**config.mk**
```make
export PLATFORM = asap7
export DESIGN_NAME = chip8_vram_scanout
export DESIGN_NICKNAME = d
export VERILOG_FILES = /design/src/rtl/chip8_vram_scanout_pkg.sv /design/src/rtl/chip8_vram_scanout_timing.sv /design/src/rtl/chip8_vram_scanout.sv
export SDC_FILE = /design/constraint.sdc
export NUM_CORES = 1
export LEC_CHECK = 0
export ABC_AREA = 1
export BUFFER_PORTS_ARGS = -buffer_cell BUFx2_ASAP7_75t_R
export CORE_UTILIZATION = 57
export CORNER = BC
export CTS_BUF_LIST = BUFx16f_ASAP7_75t_R
export DETAILED_ROUTE_END_ITERATION = 6
export GPL_TIMING_DRIVEN = 0
export PLACE_DENSITY = 0.83
export SKIP_CTS_REPAIR_TIMING = 1
export SYNTH_ARGS = -nofsm -noshare
export SYNTH_HDL_FRONTEND = slang
export SYNTH_SLANG_ARGS = --single-unit
```
**constraint.sdc**
```tcl
# times in ps, capacitances in fF
create_clock -name CLOCK_50 -period 285 [get_ports CLOCK_50]
set_clock_uncertainty 20 [all_clocks]
set_input_delay 14.25 -clock CLOCK_50 [delete_from_list [all_inputs] [get_ports CLOCK_50]]
set_output_delay 14.25 -clock CLOCK_50 [all_outputs]
set_load 0.5 [all_outputs]
```
**src/rtl/chip8_vram_scanout_pkg.sv**
```systemverilog
// Shared constants and types for the CHIP-8 VRAM scanout block.
`timescale 1ns/1ps
package chip8_vram_scanout_pkg;

   // CHIP-8 frame buffer geometry
   localparam int unsigned CHIP8_W = 64;
   localparam int unsigned CHIP8_H = 32;
   localparam int unsigned ROW_W   = 5;
   localparam int unsigned COL_W   = 6;

   // Counter and datapath widths
   localparam int unsigned CNT_W = 10;
   localparam int unsigned DIV_W = 4;
   localparam int unsigned SUB_W = 4;
   localparam int unsigned RGB_W = 12;

   // Default 640x480@60 timing
   localparam int unsigned PIX_DIV_DEF  = 2;
   localparam int unsigned H_ACTIVE_DEF = 640;
   localparam int unsigned H_FP_DEF     = 16;
   localparam int unsigned H_SYNC_DEF   = 96;
   localparam int unsigned H_BP_DEF     = 48;
   localparam int unsigned V_ACTIVE_DEF = 480;
   localparam int unsigned V_FP_DEF     = 10;
   localparam int unsigned V_SYNC_DEF   = 2;
   localparam int unsigned V_BP_DEF     = 33;
   localparam int unsigned SCALE_DEF    = 10;
   localparam int unsigned V_OFFSET_DEF = 80;

   localparam logic [RGB_W-1:0] FG_RGB = 12'hFFF;
   localparam logic [RGB_W-1:0] BG_RGB = 12'h000;

   typedef enum logic [1:0] {
      FETCH_IDLE,
      FETCH_ADDR,
      FETCH_WAIT,
      FETCH_LATCH
   } fetch_state_e;

   typedef struct packed {
      logic hs;
      logic vs;
      logic de;
   } vga_sync_t;

endpackage

```
**src/rtl/chip8_vram_scanout_timing.sv**
```systemverilog
// Pixel-enable divider, h/v counters, registered sync/de and the frame tick.
`timescale 1ns/1ps
module chip8_vram_scanout_timing
   import chip8_vram_scanout_pkg::*;
#(
   parameter int unsigned PIX_DIV  = PIX_DIV_DEF,
   parameter int unsigned H_ACTIVE = H_ACTIVE_DEF,
   parameter int unsigned H_FP     = H_FP_DEF,
   parameter int unsigned H_SYNC   = H_SYNC_DEF,
   parameter int unsigned H_BP     = H_BP_DEF,
   parameter int unsigned V_ACTIVE = V_ACTIVE_DEF,
   parameter int unsigned V_FP     = V_FP_DEF,
   parameter int unsigned V_SYNC   = V_SYNC_DEF,
   parameter int unsigned V_BP     = V_BP_DEF
) (
   input  logic             clk_i,
   input  logic             reset_i,
   output logic             pe_c,
   output logic [CNT_W-1:0] h_cnt_o,
   output logic [CNT_W-1:0] v_cnt_o,
   output vga_sync_t        sync_o,
   output logic             frame_tick_o
);

   localparam int unsigned H_TOTAL = H_ACTIVE + H_FP + H_SYNC + H_BP;
   localparam int unsigned V_TOTAL = V_ACTIVE + V_FP + V_SYNC + V_BP;

   localparam logic [DIV_W-1:0] DIV_LAST = DIV_W'(PIX_DIV - 1);
   localparam logic [CNT_W-1:0] H_LAST   = CNT_W'(H_TOTAL - 1);
   localparam logic [CNT_W-1:0] V_LAST   = CNT_W'(V_TOTAL - 1);
   localparam logic [CNT_W-1:0] H_ACT_L  = CNT_W'(H_ACTIVE);
   localparam logic [CNT_W-1:0] V_ACT_L  = CNT_W'(V_ACTIVE);
   localparam logic [CNT_W-1:0] V_ACT_M1 = CNT_W'(V_ACTIVE - 1);
   localparam logic [CNT_W-1:0] HS_BEG   = CNT_W'(H_ACTIVE + H_FP);
   localparam logic [CNT_W-1:0] HS_END   = CNT_W'(H_ACTIVE + H_FP + H_SYNC - 1);
   localparam logic [CNT_W-1:0] VS_BEG   = CNT_W'(V_ACTIVE + V_FP);
   localparam logic [CNT_W-1:0] VS_END   = CNT_W'(V_ACTIVE + V_FP + V_SYNC - 1);

   logic [DIV_W-1:0] div_q, div_d;
   logic [CNT_W-1:0] h_q, h_d, v_q, v_d;
   vga_sync_t        sync_q, sync_d;
   logic             tick_q, tick_d;

   assign pe_c = (div_q == DIV_LAST);

   // Next-state: divider, counter advance and one-pixel-late sync decode
   always_comb begin
      div_d  = pe_c ? '0 : div_q + DIV_W'(1);
      h_d    = h_q;
      v_d    = v_q;
      sync_d = sync_q;
      tick_d = 1'b0;
      if (pe_c) begin
         sync_d.hs = !((h_q >= HS_BEG) && (h_q <= HS_END));
         sync_d.vs = !((v_q >= VS_BEG) && (v_q <= VS_END));
         sync_d.de = (h_q < H_ACT_L) && (v_q < V_ACT_L);
         if (h_q == H_LAST) begin
            h_d    = '0;
            v_d    = (v_q == V_LAST) ? '0 : v_q + CNT_W'(1);
            tick_d = (v_q == V_ACT_M1);
         end else begin
            h_d = h_q + CNT_W'(1);
         end
      end
   end

   // Timing state registers
   always_ff @(posedge clk_i) begin
      if (reset_i) begin
         div_q  <= '0;
         h_q    <= '0;
         v_q    <= '0;
         sync_q <= '{hs: 1'b1, vs: 1'b1, de: 1'b0};
         tick_q <= 1'b0;
      end else begin
         div_q  <= div_d;
         h_q    <= h_d;
         v_q    <= v_d;
         sync_q <= sync_d;
         tick_q <= tick_d;
      end
   end

   assign h_cnt_o      = h_q;
   assign v_cnt_o      = v_q;
   assign sync_o       = sync_q;
   assign frame_tick_o = tick_q;

endmodule

```
**src/rtl/chip8_vram_scanout.sv**
```systemverilog
// CHIP-8 VRAM port-B reader: per-line row fetch, pixel scaling and VGA colour output.
`timescale 1ns/1ps
module chip8_vram_scanout
   import chip8_vram_scanout_pkg::*;
#(
   parameter int unsigned PIX_DIV  = PIX_DIV_DEF,
   parameter int unsigned H_ACTIVE = H_ACTIVE_DEF,
   parameter int unsigned H_FP     = H_FP_DEF,
   parameter int unsigned H_SYNC   = H_SYNC_DEF,
   parameter int unsigned H_BP     = H_BP_DEF,
   parameter int unsigned V_ACTIVE = V_ACTIVE_DEF,
   parameter int unsigned V_FP     = V_FP_DEF,
   parameter int unsigned V_SYNC   = V_SYNC_DEF,
   parameter int unsigned V_BP     = V_BP_DEF,
   parameter int unsigned SCALE    = SCALE_DEF,
   parameter int unsigned V_OFFSET = V_OFFSET_DEF
) (
   input  logic               CLOCK_50,
   input  logic               reset,
   output logic [ROW_W-1:0]   vram_address_b,
   input  logic [CHIP8_W-1:0] vram_data_out_b,
   output logic [CHIP8_W-1:0] vram_data_in_b,
   output logic               vram_wren_b,
   output logic               vga_hs,
   output logic               vga_vs,
   output logic               vga_de,
   output logic [RGB_W-1:0]   vga_rgb,
   output logic               frame_tick
);

   localparam int unsigned H_TOTAL = H_ACTIVE + H_FP + H_SYNC + H_BP;
   localparam int unsigned WIN_W   = CHIP8_W * SCALE;
   localparam int unsigned WIN_H   = CHIP8_H * SCALE;

   localparam logic [CNT_W-1:0] H_LAST     = CNT_W'(H_TOTAL - 1);
   localparam logic [CNT_W-1:0] H_ACT_L    = CNT_W'(H_ACTIVE);
   localparam logic [CNT_W-1:0] V_ACT_L    = CNT_W'(V_ACTIVE);
   localparam logic [CNT_W-1:0] H_WIN_L    = CNT_W'(WIN_W);
   localparam logic [CNT_W-1:0] V_OFF_L    = CNT_W'(V_OFFSET);
   localparam logic [CNT_W-1:0] V_PRE      = CNT_W'(V_OFFSET - 1);
   localparam logic [CNT_W-1:0] V_WIN_END  = CNT_W'(V_OFFSET + WIN_H);
   localparam logic [CNT_W-1:0] V_NEXT_END = CNT_W'(V_OFFSET + WIN_H - 1);
   localparam logic [SUB_W-1:0] SUB_LAST   = SUB_W'(SCALE - 1);
   localparam logic [COL_W-1:0] COL_LAST   = COL_W'(CHIP8_W - 1);

   logic             pe;
   logic [CNT_W-1:0] h_cnt, v_cnt;
   vga_sync_t        sync;

   chip8_vram_scanout_timing #(
      .PIX_DIV (PIX_DIV),  .H_ACTIVE(H_ACTIVE), .H_FP(H_FP), .H_SYNC(H_SYNC), .H_BP(H_BP),
      .V_ACTIVE(V_ACTIVE), .V_FP(V_FP), .V_SYNC(V_SYNC), .V_BP(V_BP)
   ) u_timing (
      .clk_i       (CLOCK_50),
      .reset_i     (reset),
      .pe_c        (pe),
      .h_cnt_o     (h_cnt),
      .v_cnt_o     (v_cnt),
      .sync_o      (sync),
      .frame_tick_o(frame_tick)
   );

   logic [SUB_W-1:0]   sub_x_q, sub_x_d, sub_y_q, sub_y_d;
   logic [COL_W-1:0]   col_q, col_d;
   logic [ROW_W-1:0]   row_q, row_d;
   fetch_state_e       state_q, state_d;
   logic [ROW_W-1:0]   addr_q, addr_d;
   logic [CHIP8_W-1:0] line_buf_q, line_buf_d;
   logic [RGB_W-1:0]   rgb_q, rgb_d;

   logic               v_in_win, next_in_win, active, pix;
   logic [ROW_W-1:0]   next_row;

   assign v_in_win    = (v_cnt >= V_OFF_L) && (v_cnt < V_WIN_END);
   assign next_in_win = (v_cnt >= V_PRE) && (v_cnt < V_NEXT_END);
   assign next_row    = (v_cnt == V_PRE) ? '0 :
                        (sub_y_q == SUB_LAST) ? row_q + ROW_W'(1) : row_q;
   assign active      = (h_cnt < H_ACT_L) && (v_cnt < V_ACT_L);
   assign pix         = line_buf_q[COL_LAST - col_q];

   // Window sub-counters tracking the current h/v counter position
   always_comb begin
      sub_x_d = sub_x_q;
      col_d   = col_q;
      sub_y_d = sub_y_q;
      row_d   = row_q;
      if (pe) begin
         if (h_cnt == H_LAST) begin
            sub_x_d = '0;
            col_d   = '0;
            if (v_in_win) begin
               if (sub_y_q == SUB_LAST) begin
                  sub_y_d = '0;
                  row_d   = row_q + ROW_W'(1);
               end else begin
                  sub_y_d = sub_y_q + SUB_W'(1);
               end
            end else if (v_cnt == V_PRE) begin
               sub_y_d = '0;
               row_d   = '0;
            end
         end else if (sub_x_q == SUB_LAST) begin
            sub_x_d = '0;
            col_d   = col_q + COL_W'(1);
         end else begin
            sub_x_d = sub_x_q + SUB_W'(1);
         end
      end
   end

   // Row fetch FSM next-state plus registered colour mux
   always_comb begin
      state_d    = state_q;
      addr_d     = addr_q;
      line_buf_d = line_buf_q;
      rgb_d      = rgb_q;
      case (state_q)
         FETCH_IDLE:  if (pe && (h_cnt == H_ACT_L) && next_in_win) state_d = FETCH_ADDR;
         FETCH_ADDR:  begin
            addr_d  = next_row;
            state_d = FETCH_WAIT;
         end
         FETCH_WAIT:  state_d = FETCH_LATCH;
         FETCH_LATCH: begin
            line_buf_d = vram_data_out_b;
            state_d    = FETCH_IDLE;
         end
         default:     state_d = FETCH_IDLE;
      endcase
      if (pe) begin
         if (!active)                                 rgb_d = '0;
         else if (v_in_win && (h_cnt < H_WIN_L) && pix) rgb_d = FG_RGB;
         else                                         rgb_d = BG_RGB;
      end
   end

   // Scanout state registers
   always_ff @(posedge CLOCK_50) begin
      if (reset) begin
         sub_x_q    <= '0;
         col_q      <= '0;
         sub_y_q    <= '0;
         row_q      <= '0;
         state_q    <= FETCH_IDLE;
         addr_q     <= '0;
         line_buf_q <= '0;
         rgb_q      <= '0;
      end else begin
         sub_x_q    <= sub_x_d;
         col_q      <= col_d;
         sub_y_q    <= sub_y_d;
         row_q      <= row_d;
         state_q    <= state_d;
         addr_q     <= addr_d;
         line_buf_q <= line_buf_d;
         rgb_q      <= rgb_d;
      end
   end

   assign vram_address_b = addr_q;
   assign vram_data_in_b = '0;
   assign vram_wren_b    = 1'b0;
   assign vga_hs         = sync.hs;
   assign vga_vs         = sync.vs;
   assign vga_de         = sync.de;
   assign vga_rgb        = rgb_q;

endmodule

```
**asap7_excerpts/config.mk**
```make
# From asap7/config.mk (excerpt)
# A value set with ?= is a default, which the design's own settings replace.
export DONT_USE_CELLS          = *x1p*_ASAP7* *xp*_ASAP7*
export DONT_USE_CELLS          += SDF* ICG*
export IO_PLACER_H             ?= M4
export IO_PLACER_V             ?= M5
export MIN_ROUTING_LAYER       ?= M2
export MIN_CLK_ROUTING_LAYER   ?= M4
export MAX_ROUTING_LAYER       ?= M7
```
**asap7_excerpts/tech.lef**
```lef
# From asap7/lef/asap7_tech_1x_201209.lef (excerpt)
LAYER M2
  TYPE ROUTING ;
  DIRECTION HORIZONTAL ;
  WIDTH 0.018 ;
  PITCH 0.045 0.036 ;
END M2
LAYER M3
  TYPE ROUTING ;
  DIRECTION VERTICAL ;
  PITCH 0.036 ;
  WIDTH 0.018 ;
END M3
LAYER M4
  TYPE ROUTING ;
  DIRECTION HORIZONTAL ;
  PITCH 0.048 ;
  WIDTH 0.024 ;
END M4
LAYER M5
  TYPE ROUTING ;
  DIRECTION VERTICAL ;
  PITCH 0.048 ;
  WIDTH 0.024 ;
END M5
LAYER M6
  TYPE ROUTING ;
  DIRECTION HORIZONTAL ;
  PITCH 0.064 ;
  WIDTH 0.032 ;
END M6
LAYER M7
  TYPE ROUTING ;
  DIRECTION VERTICAL ;
  PITCH 0.064 ;
  WIDTH 0.032 ;
  TYPE ROUTING ;
  DIRECTION VERTICAL ;
END M7
# From asap7/lef/asap7sc7p5t_28_R_1x_220121a.lef (excerpt)
SITE asap7sc7p5t
  CLASS CORE ;
  SIZE 0.054 BY 0.270 ;
END asap7sc7p5t
```
**asap7_excerpts/setRC.tcl**
```tcl
# From asap7/setRC.tcl (excerpt)
# Resistance in kohm and capacitance in fF, per um of wire. Final timing uses extracted values instead.
set_layer_rc -layer M2 -resistance 4.62311E-02 -capacitance 1.84542E-01
set_layer_rc -layer M3 -resistance 3.63251E-02 -capacitance 1.53955E-01
set_layer_rc -layer M4 -resistance 2.03083E-02 -capacitance 1.89434E-01
set_layer_rc -layer M5 -resistance 1.93005E-02 -capacitance 1.71593E-01
set_layer_rc -layer M6 -resistance 1.18619E-02 -capacitance 1.76146E-01
set_layer_rc -layer M7 -resistance 1.25311E-02 -capacitance 1.47030E-01
set_wire_rc -signal -resistance 3.23151E-02 -capacitance 1.73323E-01
set_wire_rc -clock -resistance 5.13971E-02 -capacitance 1.44549E-01
```
**asap7_excerpts/cells.lib**
```liberty
/* Parts of the Liberty data used for synthesis and timing (excerpt, values as in the source). It
   holds, for a selection of cell families, the type with the most instances after synthesis of run
   1. Some cells of the worst setup path after layout of run 1 are included. Some of that path's
   arcs have their delay table, with only the index points near the path's slews and loads. All
   files have the units and conditions of the first. Other cells, attributes and tables are omitted.
   */
/* asap7/lib/NLDM/asap7sc7p5t_AO_RVT_FF_nldm_211120.lib.gz */
library (asap7sc7p5t_AO_RVT_FF_nldm_211120) {
  delay_model : table_lookup;
  capacitive_load_unit (1,ff);
  leakage_power_unit : "1pW";
  time_unit : "1ps";
  voltage_unit : "1V";
  nom_temperature : 0;
  nom_voltage : 0.77;
  operating_conditions (PVT_0P77V_0C) {
    process : 1;
    temperature : 0;
    voltage : 0.77;
  }
  lu_table_template (delay_template_7x7_x1) {
    variable_1 : input_net_transition;
    variable_2 : total_output_net_capacitance;
  }
  cell (AOI21x1_ASAP7_75t_R) {
    area : 0.11664;
    pin (Y) {
      direction : output;
      function : "(!A1 * !B) + (!A2 * !B)";
      timing () {
        related_pin : "A2";
        timing_sense : negative_unate;
        timing_type : combinational;
        cell_rise (delay_template_7x7_x1) {
          index_1 ("10, 20");
          index_2 ("0.72, 1.44, 2.88");
          values ( \
            "8.77546, 10.6628, 14.3608", \
            "10.5845, 12.7651, 16.7629" \
          );
        }
      }
    }
    pin (A1) {
      direction : input;
      capacitance : 1.23979;
      rise_capacitance : 1.22328;
      fall_capacitance : 1.23979;
    }
    pin (A2) {
      direction : input;
      capacitance : 1.08977;
      rise_capacitance : 1.08884;
      fall_capacitance : 1.08977;
    }
    pin (B) {
      direction : input;
      capacitance : 1.24162;
      rise_capacitance : 1.24162;
      fall_capacitance : 1.23913;
    }
  }
}
/* asap7/lib/NLDM/asap7sc7p5t_INVBUF_RVT_FF_nldm_220122.lib.gz */
library (asap7sc7p5t_INVBUF_RVT_FF_nldm_211120) {
  lu_table_template (delay_template_7x7_x1) {
    variable_1 : input_net_transition;
    variable_2 : total_output_net_capacitance;
  }
  cell (BUFx2_ASAP7_75t_R) {
    area : 0.0729;
    leakage_power () {
      value : 86.9786;
    }
    pin (Y) {
      direction : output;
      function : "A";
    }
    pin (A) {
      direction : input;
      capacitance : 0.577042;
      rise_capacitance : 0.577042;
      fall_capacitance : 0.576706;
    }
  }
  cell (INVx1_ASAP7_75t_R) {
    area : 0.04374;
    leakage_power () {
      value : 32.6162;
    }
    pin (Y) {
      direction : output;
      function : "!A";
    }
    pin (A) {
      direction : input;
      capacitance : 0.683716;
      rise_capacitance : 0.683678;
      fall_capacitance : 0.683716;
    }
  }
  cell (INVx2_ASAP7_75t_R) {
    area : 0.05832;
    pin (Y) {
      direction : output;
      function : "!A";
      timing () {
        related_pin : "A";
        timing_sense : negative_unate;
        timing_type : combinational;
        cell_fall (delay_template_7x7_x1) {
          index_1 ("20, 40, 80, 160");
          index_2 ("2.88, 5.76");
          values ( \
            "9.84565, 14.151", \
            "12.6278, 18.3764", \
            "15.9492, 23.5895", \
            "19.7824, 30.0078" \
          );
        }
      }
    }
    pin (A) {
      direction : input;
      capacitance : 1.32045;
      rise_capacitance : 1.31949;
      fall_capacitance : 1.32045;
    }
  }
}
/* asap7/lib/NLDM/asap7sc7p5t_OA_RVT_FF_nldm_211120.lib.gz */
library (asap7sc7p5t_OA_RVT_FF_nldm_211120) {
  lu_table_template (delay_template_7x7_x1) {
    variable_1 : input_net_transition;
    variable_2 : total_output_net_capacitance;
  }
  cell (OA21x2_ASAP7_75t_R) {
    area : 0.10206;
    leakage_power () {
      value : 118.393;
    }
    pin (Y) {
      direction : output;
      function : "(A1 * B) + (A2 * B)";
    }
    pin (A1) {
      direction : input;
      capacitance : 0.618357;
      rise_capacitance : 0.61012;
      fall_capacitance : 0.618357;
    }
    pin (A2) {
      direction : input;
      capacitance : 0.64849;
      rise_capacitance : 0.64849;
      fall_capacitance : 0.648421;
    }
    pin (B) {
      direction : input;
      capacitance : 0.636321;
      rise_capacitance : 0.636321;
      fall_capacitance : 0.629252;
    }
  }
  cell (OAI21x1_ASAP7_75t_R) {
    area : 0.11664;
    pin (Y) {
      direction : output;
      function : "(!A1 * !A2) + (!B)";
      timing () {
        related_pin : "A2";
        timing_sense : negative_unate;
        timing_type : combinational;
        cell_rise (delay_template_7x7_x1) {
          index_1 ("10, 20");
          index_2 ("5.76, 11.52");
          values ( \
            "21.754, 36.3768", \
            "24.1873, 38.8103" \
          );
        }
      }
    }
    pin (A1) {
      direction : input;
      capacitance : 1.23921;
      rise_capacitance : 1.23921;
      fall_capacitance : 1.22492;
    }
    pin (A2) {
      direction : input;
      capacitance : 1.07892;
      rise_capacitance : 1.07761;
      fall_capacitance : 1.07892;
    }
    pin (B) {
      direction : input;
      capacitance : 1.37889;
      rise_capacitance : 1.37827;
      fall_capacitance : 1.37889;
    }
  }
}
/* asap7/lib/NLDM/asap7sc7p5t_SIMPLE_RVT_FF_nldm_211120.lib.gz */
library (asap7sc7p5t_SIMPLE_RVT_FF_nldm_250407) {
  lu_table_template (delay_template_7x7) {
    variable_1 : input_net_transition;
    variable_2 : total_output_net_capacitance;
  }
  cell (NAND2x1_ASAP7_75t_R) {
    area : 0.08748;
    cell_leakage_power : 73.0228;
    leakage_power () {
      value : 73.0228;
    }
    pin (Y) {
      direction : output;
      function : "(!A) + (!B)";
      timing () {
        related_pin : "B";
        timing_sense : negative_unate;
        timing_type : combinational;
        cell_fall (delay_template_7x7) {
          index_1 ("40, 80");
          index_2 ("0.72, 1.44");
          values ( \
            "9.01385, 12.2779", \
            "10.4924, 14.7092" \
          );
        }
      }
    }
    pin (A) {
      direction : input;
      capacitance : 1.07898;
      rise_capacitance : 1.07898;
      fall_capacitance : 1.04531;
    }
    pin (B) {
      direction : input;
      capacitance : 1.08055;
      rise_capacitance : 1.07894;
      fall_capacitance : 1.08055;
    }
  }
  cell (NAND3x2_ASAP7_75t_R) {
    area : 0.2916;
    pin (Y) {
      direction : output;
      function : "(!A) + (!B) + (!C)";
      timing () {
        related_pin : "A";
        timing_sense : negative_unate;
        timing_type : combinational;
        cell_rise (delay_template_7x7) {
          index_1 ("5, 10, 20");
          index_2 ("5.76, 11.52");
          values ( \
            "13.6905, 21.5681", \
            "15.2641, 23.216", \
            "18.5609, 26.5269" \
          );
        }
      }
    }
    pin (A) {
      direction : input;
      capacitance : 2.8911;
      rise_capacitance : 2.88096;
      fall_capacitance : 2.8911;
    }
    pin (B) {
      direction : input;
      capacitance : 2.82094;
      rise_capacitance : 2.82094;
      fall_capacitance : 2.73117;
    }
    pin (C) {
      direction : input;
      capacitance : 2.6173;
      rise_capacitance : 2.6173;
      fall_capacitance : 2.52003;
    }
  }
  cell (OR3x2_ASAP7_75t_R) {
    area : 0.10206;
    pin (Y) {
      direction : output;
      function : "(A) + (B) + (C)";
      timing () {
        related_pin : "A";
        timing_sense : positive_unate;
        timing_type : combinational;
        cell_fall (delay_template_7x7) {
          index_1 ("20, 40, 80");
          index_2 ("1.44, 2.88, 5.76");
          values ( \
            "26.8068, 29.7121, 34.4338", \
            "32.2855, 35.246, 39.9826", \
            "40.2805, 43.2826, 48.1743" \
          );
        }
      }
    }
    pin (A) {
      direction : input;
      capacitance : 0.654571;
      rise_capacitance : 0.654571;
      fall_capacitance : 0.653536;
    }
    pin (B) {
      direction : input;
      capacitance : 0.613134;
      rise_capacitance : 0.601292;
      fall_capacitance : 0.613134;
    }
    pin (C) {
      direction : input;
      capacitance : 0.643408;
      rise_capacitance : 0.630368;
      fall_capacitance : 0.643408;
    }
  }
}
/* asap7/lib/NLDM/asap7sc7p5t_SEQ_RVT_FF_nldm_220123.lib */
library (asap7sc7p5t_SEQ_RVT_FF_nldm_220123) {
  lu_table_template (delay_template_7x7) {
    variable_1 : input_net_transition;
    variable_2 : total_output_net_capacitance;
  }
  cell (DFFHQNx1_ASAP7_75t_R) {
    area : 0.2916;
    leakage_power () {
      value : 150.698;
    }
    pin (QN) {
      direction : output;
      function : "IQN";
      timing () {
        related_pin : "CLK";
        timing_sense : non_unate;
        timing_type : rising_edge;
        cell_rise (delay_template_7x7) {
          index_1 ("5, 10");
          index_2 ("5.76, 11.52");
          values ( \
            "51.6495, 67.6078", \
            "53.2093, 69.1807" \
          );
        }
      }
    }
    pin (CLK) {
      direction : input;
      capacitance : 0.52201;
      rise_capacitance : 0.517449;
      fall_capacitance : 0.52201;
    }
    pin (D) {
      direction : input;
      capacitance : 0.62135;
      rise_capacitance : 0.62135;
      fall_capacitance : 0.619256;
    }
    ff (IQN,IQNN) {
      clocked_on : "CLK";
      next_state : "!D";
    }
  }
}
```
======== Word level (Yosys, flattened, before mapping) ========
Index checks and enable logic that the tools add are counted.
operators by class
  add/sub/neg operators ................... 8
  $lt $le $gt $ge ......................... 11
  equal/unequal tests ..................... 12
  mux-type cells .......................... 19
  bitwise gates (word level) .............. 2
  reduce and logical (&&, ||, !) cells .... 19
operators by type and width
  kind                                                                                count
  10-bit == test (second input constant)                                              3
  10-bit by 9-bit < comparator with 1-bit output (second input constant)              3
  12-bit 2-to-1 mux                                                                   2
  10-bit by 1-bit adder with 10-bit output (second input constant)                    2
  10-bit by 7-bit >= comparator with 1-bit output (second input constant)             2
  10-bit 2-to-1 mux                                                                   2
  4-bit 2-to-1 mux                                                                    5
  5-bit 2-to-1 mux                                                                    4
  4-bit by 1-bit adder with 4-bit output (second input constant)                      3
  6-bit 2-to-1 mux                                                                    2
  10-bit by 7-bit == test with 1-bit output (second input constant)                   1
  10-bit by 9-bit == test with 1-bit output (second input constant)                   1
  10-bit >= comparator (second input constant)                                        1
  10-bit by 9-bit >= comparator with 1-bit output (second input constant)             1
  10-bit less-or-equal comparator (second input constant)                             1
  10-bit by 9-bit less-or-equal comparator with 1-bit output (second input constant)  1
  10-bit < comparator (second input constant)                                         1
  1-bit logical AND                                                                   9
  4-bit == test (second input constant)                                               2
  2-bit case mux with 4 select lines                                                  1
  6-bit by 7-bit < comparator with 1-bit output (second input constant)               1
  6-bit by 1-bit adder with 6-bit output (second input constant)                      1
  1-bit binary-select mux with 6-bit select                                           1
  6-bit subtractor (first input constant)                                             1
  15 further kinds                                                                    20
storage, ports and cells
  register bits after elaboration ......... 130
  output and inout bits ................... 86
  word-level logic and storage cells ...... 86

======== Logic depth before layout (Yosys ltp) ========
Gate-level depths: netlist of run 1.
  word-level depth ........................ 6
  depth in mapped cells ................... 12
  gate-level depth less buffers ........... 10

======== By module ========
Synthesis of run 1 repeated with hierarchy kept, for this count alone.
second synthesis, totals
  cell total of the unflattened synthesis .. 889
  area, all modules ....................... 105.311 µm²
modules (own cells, without submodules)
  module                     times used  cells an instance  area each (µm²)  sequential area each (µm²)
  chip8_vram_scanout         1           678                79.315           26.536
  chip8_vram_scanout_timing  1           211                25.996           8.165

======== Least setup slack after synthesis of run 1 ========
No wires, ideal clock.
  kind .................................... reg2reg
  start ................................... register u_timing.v_q[9] (netlist: u_timing.v_cnt_o[9])
  end ..................................... register sub_y_q[3]
  library setup time ...................... 11.0 ps
  arrival ................................. 195.7 ps
  setup slack ............................. 58.3 ps
  stages on the path, launching flop included .. 10
  cell sequence ........................... DFFHQNx1 INVx2 OR3x2 AO21x2 NAND3x2 INVx3 OAI21x1 INVx2 AOI21x1 NOR2x2
on the way
  cells in the longest elaborated chain, start to end .. 4
RTL lines
  what                                                                                                                      line                             text
  start: declaration                                                                                                        chip8_vram_scanout_timing.sv:40  logic [CNT_W-1:0] h_q, h_d, v_q, v_d;
  start signal: assignment                                                                                                  chip8_vram_scanout_timing.sv:78  v_q <= v_d;
  10-bit by 7-bit >= comparator with 1-bit output / 10-bit by 9-bit < comparator with 1-bit output (equally long branches)  chip8_vram_scanout.sv:74         assign v_in_win = (v_cnt >= V_OFF_L) && (v_cnt < V_WIN_END);
  1-bit logical AND                                                                                                         chip8_vram_scanout.sv:74
  2-bit nonzero test (no source line)                                                                                       -
  3-bit AND reduction (no source line)                                                                                      -
  end signal: assignment                                                                                                    chip8_vram_scanout.sv:151        sub_y_q <= sub_y_d;
  end: declaration                                                                                                          chip8_vram_scanout.sv:63         logic [SUB_W-1:0] sub_x_q, sub_x_d, sub_y_q, sub_y_d;
Parallel ways exist; a longest one is shown, timed or not.
A chain may end at the register's enable or synchronous reset.

======== Worst setup path in the final report of run 1 ========
  start ................................... register u_timing.v_q[9] (netlist: u_timing.v_cnt_o[9])
  end ..................................... register row_q[1]
on the way
  cells in the longest elaborated chain, start to end .. 4
RTL lines
  what                                                                                                                      line                       text
  10-bit by 7-bit >= comparator with 1-bit output / 10-bit by 9-bit < comparator with 1-bit output (equally long branches)  chip8_vram_scanout.sv:74
  1-bit logical AND                                                                                                         chip8_vram_scanout.sv:74
  2-bit nonzero test (no source line)                                                                                       -
  3-bit AND reduction (no source line)                                                                                      -
  end signal: assignment                                                                                                    chip8_vram_scanout.sv:152  row_q <= row_d;
  end: declaration                                                                                                          chip8_vram_scanout.sv:65   logic [ROW_W-1:0] row_q, row_d;
Parallel ways exist; a longest one is shown, timed or not.

======== Use of the excerpt's cells after synthesis of run 1 ========
cells by type
  cell              count  area (µm²)
  OA21x2            132    13.472
  DFFHQNx1          119    34.700
  INVx1             113    4.943
  BUFx2             105    7.654
  NAND2x1           97     8.486
  AOI21x1           58     6.765
  OAI21x1           32     3.732
  INVx2             6      0.350
  NAND3x2           1      0.292
  OR3x2             1      0.102
  other types (32)  177    18.415
  total             841    98.911

======== Cell delays on the worst setup path of the routed design of run 1 ========
Extracted parasitics: loads include the wires, and delays are computed at the effective capacitance, not at the whole load.
launch
  kind .................................... reg2reg
  clock arrival at the launching flip-flop .. 43.9 ps
arc by arc
  cell      timing arc  transitions   input wire delay (ps)  input transition (ps)  load (fF)  cell delay (ps)  arrival at the output (ps)
  DFFHQNx1  CLK -> QN   rise -> rise  0.0                    8.2                    6.90       55.2             99.1
  INVx2     A -> Y      rise -> fall  1.2                    50.5                   3.65       15.1             115.3
  OR3x2     A -> Y      fall -> fall  0.1                    20.0                   2.53       28.9             144.3
  AO21x2    B -> Y      fall -> fall  0.3                    13.5                   3.05       22.7             167.3
  NAND3x2   A -> Y      fall -> rise  0.3                    12.7                   7.80       18.6             186.2
  INVx3     A -> Y      rise -> fall  0.9                    40.0                   2.35       9.2              196.4
  OAI21x1   A2 -> Y     fall -> rise  0.2                    12.1                   9.80       31.3             227.9
  NAND2x1   B -> Y      rise -> fall  2.5                    65.2                   1.30       13.0             243.4
  AOI21x1   A2 -> Y     fall -> rise  0.1                    18.8                   0.80       10.6             254.1
end of the path
  arrival ................................. 254.2 ps
  required time ........................... 297.0 ps
  setup slack ............................. 42.8 ps

==> impl_results.md, run 1 <==
* Status: finished, violations left
* Violated checks: hold timing
* CP required at 297 ps
* Cell-internal power at around 1300 uW
* Fin crit period at approximately 240 ps
* Worst r2r path cells at 8
* DRT antenna net count at 0
* Critical path's top delay family: compound AO/OA/AOI/OAI gates
* Max VDD drop at between 0.006 and 0.007 V
* Vias/cell at 6.25
* Period utilisation layout at 85.0%
* Pwr Total at 1690 uW
* Fin area at 134 sq um
* Nets at 1299
* Wire per inst at 1.77 um
* Leakage at 0.0936 uW
* Clk Latency, worst-skew pair at 48 ps
* Clock transition at the registers of the reported paths at 10 ps
* Total GRT Usage at 10.0%
* CTS Sinks at between 100 and 150
* Hold/Removal Path Class: primary input to flip-flop
* RSZ-0062 raised after global routing: false
* Fin Hold WS at -2.48 ps
* Rows at 48
* Critical Path Sink Type: flip-flop
* R2R Path End: row_q[1]$_SDFFE_PP0P_
* Max-cap viol count at 0
* Clock root buffer master: BUFx16f
* Power Density at 12700 mW/mm^2
* CP Launch Point: u_timing.v_cnt_o[9]$_SDFFE_PP0P_
* Area growth syn-to-layout at 35.1%
* Post-DP HPWL at roughly 1400 um
* Post-route setup TNS at 0 ps
* Mapped Area at 98.9 sq um
* Final WS setup at 42.8 ps
* Hold Violations, Final at 8
* Length of routed M4 wiring at 266 um
* CP max FO at 8
* Max clock buf depth at 2
* Die H at 15.2 um
* Placed cell area at about 110 sq um
* Yosys reg bits at approximately 120
* H-tree depth at 4
* Synthesis Warnings at 1
* Sequential area share after synthesis at 35.1%
* Slew Viols, Final at 0
* Grt ovf at 0
* IO Count at between 150 and 200
* Biggest area contributors in the synthesized netlist: DFFHQNx1 (35%), OA21x2 (14%), NAND2x1 (8.6%), BUFx2 (7.7%), AOI21x1 (6.8%)
* Effective utilization at floorplan at 58.2%
* Crit start category: flip-flop
* Final Setup Violations at 0
* Max layer used: M5
* Antenna Cells at 0
* Logic pwr share at 8.3%
* Worst slack, placed at ~40 ps
* DRT Pass-1 Iters at 6
* First-pass GRT wire length at between 2000 and 3000 um
* Worst relative slew slack at 78.1%
* Slowest cell on the critical path: DFFHQNx1
* Synth area leader: DFFHQNx1
* Switching Share at 22.4%
* Share of cells above drive strength 1 at 53.0%
* Largest net degree at the start of global routing at 17
* Crit path cell chain: INVx2 > OR3x2 > AO21x2 > NAND3x2 > INVx3 > OAI21x1 > NAND2x1 > AOI21x1
* Flop pwr share at around two fifths
* M2 Wirelength at 804 um
* Total CTS buffers at 17
* Slowest stage delay, CP at 55 ps
* DR vias at about 8400
* Worst EP arrival at 254 ps
* Clk pwr share at 53.4%
* Worst Max-Slew Pin Slew at 70.1 ps
* M3 routed WL at 1210 um
* Number of port buffers at between 80 and 90
* Routed WL at approximately 2400 um
* Number of global-route vias before repair at 6789
* Placer Congestion at around 0.57
* DR DRC count at 0
* Mapped Cells at 841
* Yosys top cell area share at between 30% and 40%
* DIE WIDTH at between 15 and 20 um
* Core area at 170 sq um
* Post-synthesis cell type count at 42
* Hold Path Depth at 5
* Setup Crit Path Kind: flip-flop to flip-flop
* Mapped Avg Cell Area at 0.118 sq um
* Worst r2r src: u_timing.v_cnt_o[9]$_SDFFE_PP0P_
* Die ar. at 230 sq um
* Crit path to: row_q[1]$_SDFFE_PP0P_
* Fmax at slightly above 4000 MHz
* CP Depth at 8
* Reg2reg setup slack at 43 ps
* Buf/Inv on CP at 2
* NetSw at 379 uW
* CTS tree: done
* DRC marker count from the first detailed-route iteration at approximately 120
[worst min path at each step]
stage / slack, ps / endpoint / from
final: -2 / line_buf_q[20]$_SDFFE_PP0P_ / vram_data_out_b[20]
after global routing: -2 / line_buf_q[30]$_SDFFE_PP0P_ / vram_data_out_b[30]
after CTS: -41 / line_buf_q[29]$_SDFFE_PP0P_ / vram_data_out_b[29]
after detailed placement: 11 / line_buf_q[20]$_SDFFE_PP0P_ / vram_data_out_b[20]
after global placement: 11 / line_buf_q[8]$_SDFFE_PP0P_ / vram_data_out_b[8]
after floorplan: -0.2 / line_buf_q[0]$_SDFFE_PP0P_ / vram_data_out_b[0]
[cells by family after synthesis]
kind of cell,Yosys count,synth area share [%]
AO/OA/AOI/OAI,253,27.8
XOR/XNOR,10,1.62
flip-flops,119,35.1
other,1,0.0442
buffers and inverters,238,14.6
AND/OR/NAND/NOR,220,20.9
[cells in the mapped netlist]
cell,n
AND5x1,3
NAND2x2,2
NOR2x1,33
INVx3,2
OR4x2,1
INVx1,113
AOI211x1,4
AND4x1,3
BUFx8,1
BUFx4f,1
AO21x2,2
AOI21x1,58
AO21x1,14
OA211x2,7
NAND2x1,97
OR4x1,6
XNOR2x2,1
XOR2x2,9
OA21x2,132
INVx4,1
INVx2,6
TIELOx1,1
AND2x2,29
NAND3x1,3
OR3x2,1
OAI21x1,32
AND4x2,4
AOI22x1,1
OR5x1,3
OA22x2,2
DFFHQNx1,119
NAND3x2,1
OR2x4,1
AO32x1,1
AND3x2,2
NOR3x1,3
AND3x1,26
BUFx4,1
BUFx6f,3
BUFx3,5
NOR2x2,2
BUFx2,105
[area by class of cell]
class	instances	area [sq um]
timing repair buffer	309	22.5
clock buffer	18	5.77
tap	96	2.80
sequential	119	34.7
fill	674	36.4
clock inverter	14	0.816
multi-input combinational	483	49.7
inverter	122	5.53
buffer	116	8.92
tie	65	2.84
[registers in the layout, indices dropped and copies added, names as in the netlist]
| register | count |
|---|---|
| col_q | 6 |
| line_buf_q | 64 |
| row_q | 5 |
| state_q | 2 |
| sub_x_q | 4 |
| sub_y_q | 4 |
| u_timing.div_q | 4 |
| u_timing.frame_tick_o | 1 |
| u_timing.h_cnt_o | 10 |
| u_timing.sync_o | 3 |
| u_timing.v_cnt_o | 10 |
| vga_rgb | 1 |
| vram_address_b | 5 |
[worst min-delay path, cell delays in order]
cell    delay [ps]
BUFx2           10
BUFx2           12
BUFx2           12
OA21x2          15
BUFx2           12
[cell usage in the layout (no fill, tap or decap), types with 2 or more instances in the layout]
cell,count
BUFx2,414
OA21x2,132
DFFHQNx1,119
INVx1,115
NAND2x1,97
TIELOx1,65
AOI21x1,58
NOR2x1,33
OAI21x1,32
AND2x2,29
AND3x1,26
BUFx16f,18
INVx2,16
AO21x1,14
XOR2x2,9
OA211x2,7
OR4x1,6
BUFx3,5
AOI211x1,4
INVx3,4
AND4x2,4
AND4x1,3
BUFx6f,3
NOR3x1,3
NAND3x1,3
OR5x1,3
AND5x1,3
AO21x2,2
AND3x2,2
NAND2x2,2
NOR2x2,2
OA22x2,2
[stage by stage]
stage / hold WS (ps) / util [%] / instances
after detailed placement: 11.4 / 65.1 / 1086
after CTS: -41.5 / 69.0 / 1118
after global placement: 11.3 / 65.1 / 1086
final: -2.48 / 78.6 / 1342
after floorplan: -0.179 / - / 905
after global routing: -1.63 / 78.6 / 1342
[power by group through the flow]
stage	Clock (uW)	Sequential, uW	Combinational, uW
2_1_floorplan	0	663	62.6
3_3_place_gp	0	664	89.1
3_5_place_dp	0	664	89.1
4_1_cts	901	649	89.4
5_1_grt	928	648	147
6_report	906	648	141
[metal layers]
layer	track usage, %	up-vias
M7	0	-
M6	0	0
M5	3.50	0
M4	4.04	97
M3	18.7	584
M2	22.8	4346
M1	-	3364
Note: power is estimated with default switching activity, not from simulation.
==> inputs of run 2 (changes only) <==
--- a/config.mk
+++ b/config.mk
@@ -5,14 +5,14 @@
 export SDC_FILE = /design/constraint.sdc
 export NUM_CORES = 1
 export LEC_CHECK = 0
-export ABC_AREA = 1
+export ABC_AREA = 0
 export BUFFER_PORTS_ARGS = -buffer_cell BUFx2_ASAP7_75t_R
-export CORE_UTILIZATION = 57
+export CORE_UTILIZATION = 56
 export CORNER = BC
 export CTS_BUF_LIST = BUFx16f_ASAP7_75t_R
 export DETAILED_ROUTE_END_ITERATION = 6
 export GPL_TIMING_DRIVEN = 0
-export PLACE_DENSITY = 0.83
+export PLACE_DENSITY = 0.82
 export SKIP_CTS_REPAIR_TIMING = 1
 export SYNTH_ARGS = -nofsm -noshare
 export SYNTH_HDL_FRONTEND = slang
==> constraint.sdc (replaced) <==
# times in ps, capacitances in fF
create_clock -name CLOCK_50 -period 230 [get_ports CLOCK_50]
set_clock_uncertainty 20 [all_clocks]
set_input_delay 11.5 -clock CLOCK_50 [delete_from_list [all_inputs] [get_ports CLOCK_50]]
set_output_delay 11.5 -clock CLOCK_50 [all_outputs]
set_load 0.5 [all_outputs]
==> impl_results.md, run 2 <==
* Status: finished, violations left (unchanged)
* Violated checks: setup timing (was hold timing)
* Final Setup Violations at 33 (was 0)
* Synthesis Warnings at 1 (unchanged)
* Placed insts at 973 (was 1086)
* Fin Hold WS at 2.69 ps (was -2.48 ps)
* Number of port buffers at 86 (was 85)
* Rows at 46 (was 48)
* Commonest cells after routing, fill and taps aside: BUFx2 (388), DFFHQNx1 (119), NAND2x1 (117), OA211x2 (83) (was BUFx2 (414), OA21x2 (132), DFFHQNx1 (119), INVx1 (115), NAND2x1 (97))
* Grt ovf at 0 (unchanged)
* Fin crit period at 269 ps (was 242 ps)
* Slowest cell on the critical path: DFFHQNx1 (unchanged)
* Post-route setup TNS at -721 ps (was 0 ps)
* Max clock buf depth at 2 (unchanged)
* Worst relative slew slack at 80.3% (was 78.1%)
* Hold/Removal Path Class: primary input to flip-flop (unchanged)
* Routed WL at 2230 um (was 2380 um)
* Most used DFF post-synth: DFFHQNx1 (unchanged)
* Mapped Cells at 731 (was 841)
* First-pass GRT wire length at 2860 um (was 2990 um)
* Fmax at 3720 MHz (was 4130 MHz)
* Power Density at 16700 mW/mm^2 (was 12700 mW/mm^2)
* Max-cap viol count at 0 (unchanged)
* Period utilisation layout at 117% (was 85.0%)
* Worst EP arrival at 284 ps (was 254 ps)
* Fin util at 80.0% (was 78.6%)
* Max reg flops at 64 (unchanged)
* Max VDD drop at 0.00785 V (was 0.00688 V)
* M4 Use GR at 3.91% (was 4.04%)
* Post-synthesis cell type count at 38 (was 42)
* DR vias at 7940 (was 8391)
* Leakage at 0.0899 uW (was 0.0936 uW)
* Clk Latency, worst-skew pair at 48 ps (about the same)
* Critical Path Sink Type: flip-flop (unchanged)
* Total CTS buffers at 17 (unchanged)
* Effective utilization at floorplan at 57.5% (was 58.2%)
* Post-synthesis simple-gate area fraction at 26.4% (was 20.9%)
* GR Layer Usage M2 at 22.3% (was 22.8%)
* Biggest area contributors in the synthesized netlist: DFFHQNx1 (38%), NAND2x1 (11%), OA211x2 (11%), BUFx2 (9.7%), INVx1 (3.0%) (was DFFHQNx1 (35%), OA21x2 (14%), NAND2x1 (8.6%), BUFx2 (7.7%), AOI21x1 (6.8%))
* DR DRC count at 0 (unchanged)
* DRT Pass-1 Iters at 6 (unchanged)
* Clock transition at the registers of the reported paths at 9 ps (was 10 ps)
* Main combinational cell family by area after synthesis: simple AND/OR/NAND/NOR gates (was compound AO/OA/AOI/OAI gates)
* Slew Viols, Final at 0 (unchanged)
* Most common library cell in the layout ignoring fill and taps: BUFx2 (unchanged)
* Die ar. at 217 sq um (was 230 sq um)
* Largest Register: line_buf_q (unchanged)
* Core area at 158 sq um (was 170 sq um)
* CP max FO at 8 (unchanged)
* Final Non-Filler Cells at 1220 (was 1342)
* Nets at 1181 (was 1299)
* Synth area leader: DFFHQNx1 (unchanged)
* Crit path cell chain: OR4x1 > OR5x1 > BUFx6f > OR3x2 > OR5x1 > XOR2x2 > AND2x4 (was INVx2 > OR3x2 > AO21x2 > NAND3x2 > INVx3 > OAI21x1 > NAND2x1 > AOI21x1)
* Yosys top cell area share at 38.3% (was 35.1%)
* Placer Congestion at 0.550 (was 0.567)
* Clock root buffer master: BUFx16f (unchanged)
* Synth top cells by count: BUFx2 (120), DFFHQNx1 (119), NAND2x1 (118), OA211x2 (83), INVx1 (62) (was OA21x2 (132), DFFHQNx1 (119), INVx1 (113), BUFx2 (105), NAND2x1 (97))
* Die H at 14.7 um (was 15.2 um)
* Pwr Total at 2110 uW (was 1690 uW)
* Setup Crit Path Kind: flip-flop to flip-flop (unchanged)
* Share of cells above drive strength 1 at 56.0% (was 53.0%)
* Largest net degree at the start of global routing at 17 (unchanged)
* Total GRT Usage at 10.3% (was 10.0%)
* DRT antenna net count at 0 (unchanged)
* CTS tree: done (unchanged)
* Post-DP HPWL at 1340 um (was 1400 um)
* Hold Violations, Final at 0 (was 8)
* Area growth syn-to-layout at 39.3% (was 35.1%)
* CP required at 245 ps (was 297 ps)
* Cell mode on critical path: OR5x1
* Crit start category: flip-flop (unchanged)
* Antenna Cells at 0 (unchanged)
* Busiest grt layer: M2 (unchanged)
* DRC marker count from the first detailed-route iteration at 175 (was 122)
* DIE WIDTH at 14.7 um (was 15.2 um)
* Sequential area share after synthesis at 38.3% (was 35.1%)
* Most frequent cell after synthesis: BUFx2 (was OA21x2)
* Final WS setup at -39.1 ps (was 42.8 ps)
* IO Count at 152 (unchanged)
* Mapped Avg Cell Area at 0.124 sq um (was 0.118 sq um)
* Worst Max-Slew Pin Slew at 62.9 ps (was 70.1 ps)
* Adder-cell share of the synthesized area at 0% (unchanged)
* Compound-Gate Fraction of Synth Area at 19.1% (was 27.8%)
* XOR/XNOR Fraction of Synth Area at 3.01% (was 1.62%)
* Slowest stage delay, CP at 45 ps (was 55 ps)
* CTS Sinks at 119 (unchanged)
* Vias/cell at 6.51 (was 6.25)
* Wire per inst at 1.83 um (was 1.77 um)
* Number of global-route vias before repair at 6109 (was 6789)
* Ys async rst share at 0% (unchanged)
* Yosys reg bits at 119 (unchanged)
* H-tree depth at 4 (unchanged)
* Mapped Area at 90.6 sq um (was 98.9 sq um)
* RSZ-0062 raised after global routing: true (was false)
* M3 GRT Util at 20.2% (was 18.7%)
[run 2: logic make-up (layout without fill, tap and decap cells)]
| logic type | Yosys count | after routing |
|---|---|---|
| XOR/XNOR | 17 | 17 |
| buffers and inverters | 186 | 519 |
| other | 1 | 65 |
| AND/OR/NAND/NOR | 261 | 261 |
| AO/OA/AOI/OAI | 147 | 147 |
| flip-flops | 119 | 119 |
[run 2: critical path: cells and delay by family, from the launching register on]
kind	cells	cell delay (ps)
xor+xnor	1	28
buf+inv	1	17
simple gates	5	144
flops	1	45
[run 2: through the flow]
stage / cell area, sq um / setup WS (ps)
after floorplan: 93.4 / -28.8
final: 126 / -39.1
after detailed placement: 102 / -39.8
after global routing: 126 / -39.8
after global placement: 102 / -38.4
after CTS: 109 / -41.4
[run 2: cell type report]
class / count / area, sq um
plain buffers: 124 / 9.68
clock inverters: 13 / 0.758
well taps: 92 / 2.68
multi-input cells: 425 / 44.3
clock buffers: 19 / 6.09
flip-flops and latches: 119 / 34.7
tie cells: 65 / 2.84
fillers: 707 / 31.4
repair buffers: 301 / 22.4
inverters: 62 / 2.71
[run 2: where the power goes]
group | total (uW) | internal, uW | switching (uW) | leakage, uW
combinational | 154 | 97.0 | 56.6 | 0.0637
clock | 1160 | 769 | 393 | 0.00662
sequential | 797 | 793 | 4.64 | 0.0195
total | 2110 | 1660 | 454 | 0.0899
[run 2: path summary, 6_finish.rpt]
| kind | from | to | slack (ps) | cells after the start |
|---|---|---|---|---|
| setup / recovery | u_timing.h_cnt_o[1]$_SDFFE_PP0P_ | u_timing.v_cnt_o[8]$_SDFFE_PP0P_ | -39 | 7 |
| hold / removal | vram_data_out_b[16] | line_buf_q[16]$_SDFFE_PP0P_ | 3 | 5 |
| setup reg to reg | u_timing.h_cnt_o[1]$_SDFFE_PP0P_ | u_timing.v_cnt_o[8]$_SDFFE_PP0P_ | -39 | 7 |
| hold reg to reg | u_timing.sync_o[0]$_SDFFE_PP0P_ | u_timing.sync_o[0]$_SDFFE_PP0P_ | 28 | 2 |
[run 2: layer usage]
metal	wire length, um	vias up
M7	0	-
M6	0	0
M5	130	0
M4	240	141
M3	1150	601
M2	703	4070
M1	-	3128
==> inputs of run 3 (changes only) <==
--- a/config.mk
+++ b/config.mk
@@ -7,12 +7,12 @@
 export LEC_CHECK = 0
 export ABC_AREA = 0
 export BUFFER_PORTS_ARGS = -buffer_cell BUFx2_ASAP7_75t_R
-export CORE_UTILIZATION = 56
+export CORE_UTILIZATION = 60
 export CORNER = BC
 export CTS_BUF_LIST = BUFx16f_ASAP7_75t_R
 export DETAILED_ROUTE_END_ITERATION = 6
 export GPL_TIMING_DRIVEN = 0
-export PLACE_DENSITY = 0.82
+export PLACE_DENSITY = 0.87
 export SKIP_CTS_REPAIR_TIMING = 1
 export SYNTH_ARGS = -nofsm -noshare
 export SYNTH_HDL_FRONTEND = slang
==> constraint.sdc (replaced) <==
# times in ps, capacitances in fF
create_clock -name CLOCK_50 -period 340 [get_ports CLOCK_50]
set_clock_uncertainty 20 [all_clocks]
set_input_delay 51 -clock CLOCK_50 [delete_from_list [all_inputs] [get_ports CLOCK_50]]
set_output_delay 51 -clock CLOCK_50 [all_outputs]
set_load 0.5 [all_outputs]
==> impl_results.md, run 3 (synthesized netlist as in run 2, its figures left out) <==
* Status: finished, final reports clean (was finished, violations left)
* Share of cells above drive strength 1 at 44.9% (was 56.0%)
* DR vias at 6778 (was 7940)
* Total GRT Usage at 10.8% (was 10.3%)
* Clock transition at the registers of the reported paths at 8 ps (was 9 ps)
* CTS Sinks at 119 (unchanged)
* Pwr Total at 1330 uW (was 2110 uW)
* Slew Viols, Final at 0 (unchanged)
* CP required at 356 ps (was 245 ps)
* Final WS setup at 57.2 ps (was -39.1 ps)
* Core area at 149 sq um (was 158 sq um)
* Post-route setup TNS at 0 ps (was -721 ps)
* Final Setup Violations at 0 (was 33)
* Fin crit period at 283 ps (was 269 ps)
* Placed cell area at 102 sq um (about the same)
* DRC marker count from the first detailed-route iteration at 140 (was 175)
* Clk Latency, worst-skew pair at 47 ps (was 48 ps)
* CP max FO at 10 (was 8)
* Largest net degree at the start of global routing at 17 (unchanged)
* Placer Congestion at 0.548 (was 0.550)
* Max VDD drop at 0.00438 V (was 0.00785 V)
* Period utilisation layout at 83.2% (was 117%)
* Fin util at 72.9% (was 80.0%)
* Most common library cell in the layout ignoring fill and taps: BUFx2 (unchanged)
* Max clock buf depth at 2 (unchanged)
* Wire per inst at 1.80 um (was 1.83 um)
* RSZ-0062 raised after global routing: false (was true)
* Die H at 14.3 um (was 14.7 um)
* Crit start category: flip-flop (unchanged)
* IO Count at 152 (unchanged)
* DRT Pass-1 Iters at 4 (was 6)
* Effective utilization at floorplan at 60.8% (was 57.5%)
* Power Density at 12300 mW/mm^2 (was 16700 mW/mm^2)
* DIE WIDTH at 14.3 um (was 14.7 um)
* Grt ovf at 0 (unchanged)
* DR DRC count at 0 (unchanged)
* Critical Path Sink Type: flip-flop (unchanged)
* Max reg flops at 64 (unchanged)
* Number of global-route vias before repair at 6155 (was 6109)
* Die ar. at 204 sq um (was 217 sq um)
* Worst relative slew slack at 68.3% (was 80.3%)
* Worst slack, placed at 58.4 ps (was -39.8 ps)
* Post-DP HPWL at 1340 um (about the same)
* Worst EP arrival at 299 ps (was 284 ps)
* Area growth syn-to-layout at 19.9% (was 39.3%)
* Antenna Cells at 0 (unchanged)
* Hold/Removal Path Class: primary input to flip-flop (unchanged)
* Routed WL at 1810 um (was 2230 um)
* CTS tree: done (unchanged)
* First-pass GRT wire length at 2860 um (about the same)
* Max-cap viol count at 0 (unchanged)
* Fmax at 3540 MHz (was 3720 MHz)
* Vias/cell at 6.76 (was 6.51)
* Fin area at 109 sq um (was 126 sq um)
* Total CTS buffers at 17 (unchanged)
* Worst Max-Slew Pin Slew at 101 ps (was 62.9 ps)
* DRT antenna net count at 0 (unchanged)
* Clock root buffer master: BUFx16f (unchanged)
* Leakage at 0.0742 uW (was 0.0899 uW)
* Commonest cells after routing, fill and taps aside: BUFx2 (206), DFFHQNx1 (119), NAND2x1 (118), OA211x2 (83), INVx1 (67) (was BUFx2 (388), DFFHQNx1 (119), NAND2x1 (117), OA211x2 (83))
* Largest Register: line_buf_q (unchanged)
* Rows at 45 (was 46)
* Setup Crit Path Kind: flip-flop to flip-flop (unchanged)
* Nets at 966 (was 1181)
* Number of port buffers at 86 (unchanged)
* Hold Violations, Final at 0 (unchanged)
* H-tree depth at 4 (unchanged)
[run 3: cell count changes in the layout (fill, tap and decap cells not counted), sizes merged]
cell,previous run,this run
BUF,444,227
INV,75,77
[run 3: stage by stage]
| step | hold WS [ps] | std cells |
|---|---|---|
| floorplan | 22.7 | 795 |
| global placement | 25.8 | 971 |
| detailed placement | 25.8 | 971 |
| CTS | 4.18 | 1003 |
| global route | 1.64 | 1003 |
| finish | 5.78 | 1003 |
[run 3: cell type report]
| type | instances | area [sq um] |
|---|---|---|
| clock buffers | 17 | 5.45 |
| fillers | 759 | 40.3 |
| repair buffers | 86 | 6.27 |
| inverters | 62 | 2.71 |
| flip-flops and latches | 119 | 34.7 |
| multi-input cells | 425 | 44.0 |
| plain buffers | 124 | 9.16 |
| well taps | 90 | 2.62 |
| clock inverters | 15 | 0.904 |
| tie cells | 65 | 2.84 |
[run 3: where the power goes]
group / internal [uW] / switching (uW) / leakage (uW)
registers: 536 / 3.19 / 0.0195
logic: 37.0 / 28.2 / 0.0486
clock network: 470 / 257 / 0.00607
total: 1040 / 289 / 0.0742
[run 3: worst max-delay path: stages, from the launching register on]
cell and delay, ps:
DFFHQNx1 45, OR4x1 34, OR5x1 37, BUFx6f 18, OR3x2 31, OR5x1 43, XOR2x2 29, AND2x4 13
[run 3: final timing paths]
kind	slack, ps	depth (start not counted)	start	end
setup / recovery	57	7	u_timing.h_cnt_o[1]$_SDFFE_PP0P_	u_timing.v_cnt_o[8]$_SDFFE_PP0P_
hold / removal	6	2	vram_data_out_b[35]	line_buf_q[35]$_SDFFE_PP0P_
setup reg to reg	57	7	u_timing.h_cnt_o[1]$_SDFFE_PP0P_	u_timing.v_cnt_o[8]$_SDFFE_PP0P_
hold reg to reg	26	2	u_timing.sync_o[0]$_SDFFE_PP0P_	u_timing.sync_o[0]$_SDFFE_PP0P_
[run 3: metal layers]
| layer | track usage [%] | vias up | routed length, um | part of all wire [%] |
|---|---|---|---|---|
| M1 | - | 2698 | - | - |
| M6 | 0 | 0 | 2 | 0.11 |
| M2 | 23.1 | 3465 | 632 | 35 |
| M4 | 3.90 | 122 | 197 | 11 |
| M3 | 21.3 | 490 | 881 | 49 |
| M7 | 0 | - | 0 | 0 |
| M5 | 4.48 | 3 | 91 | 5.0 |
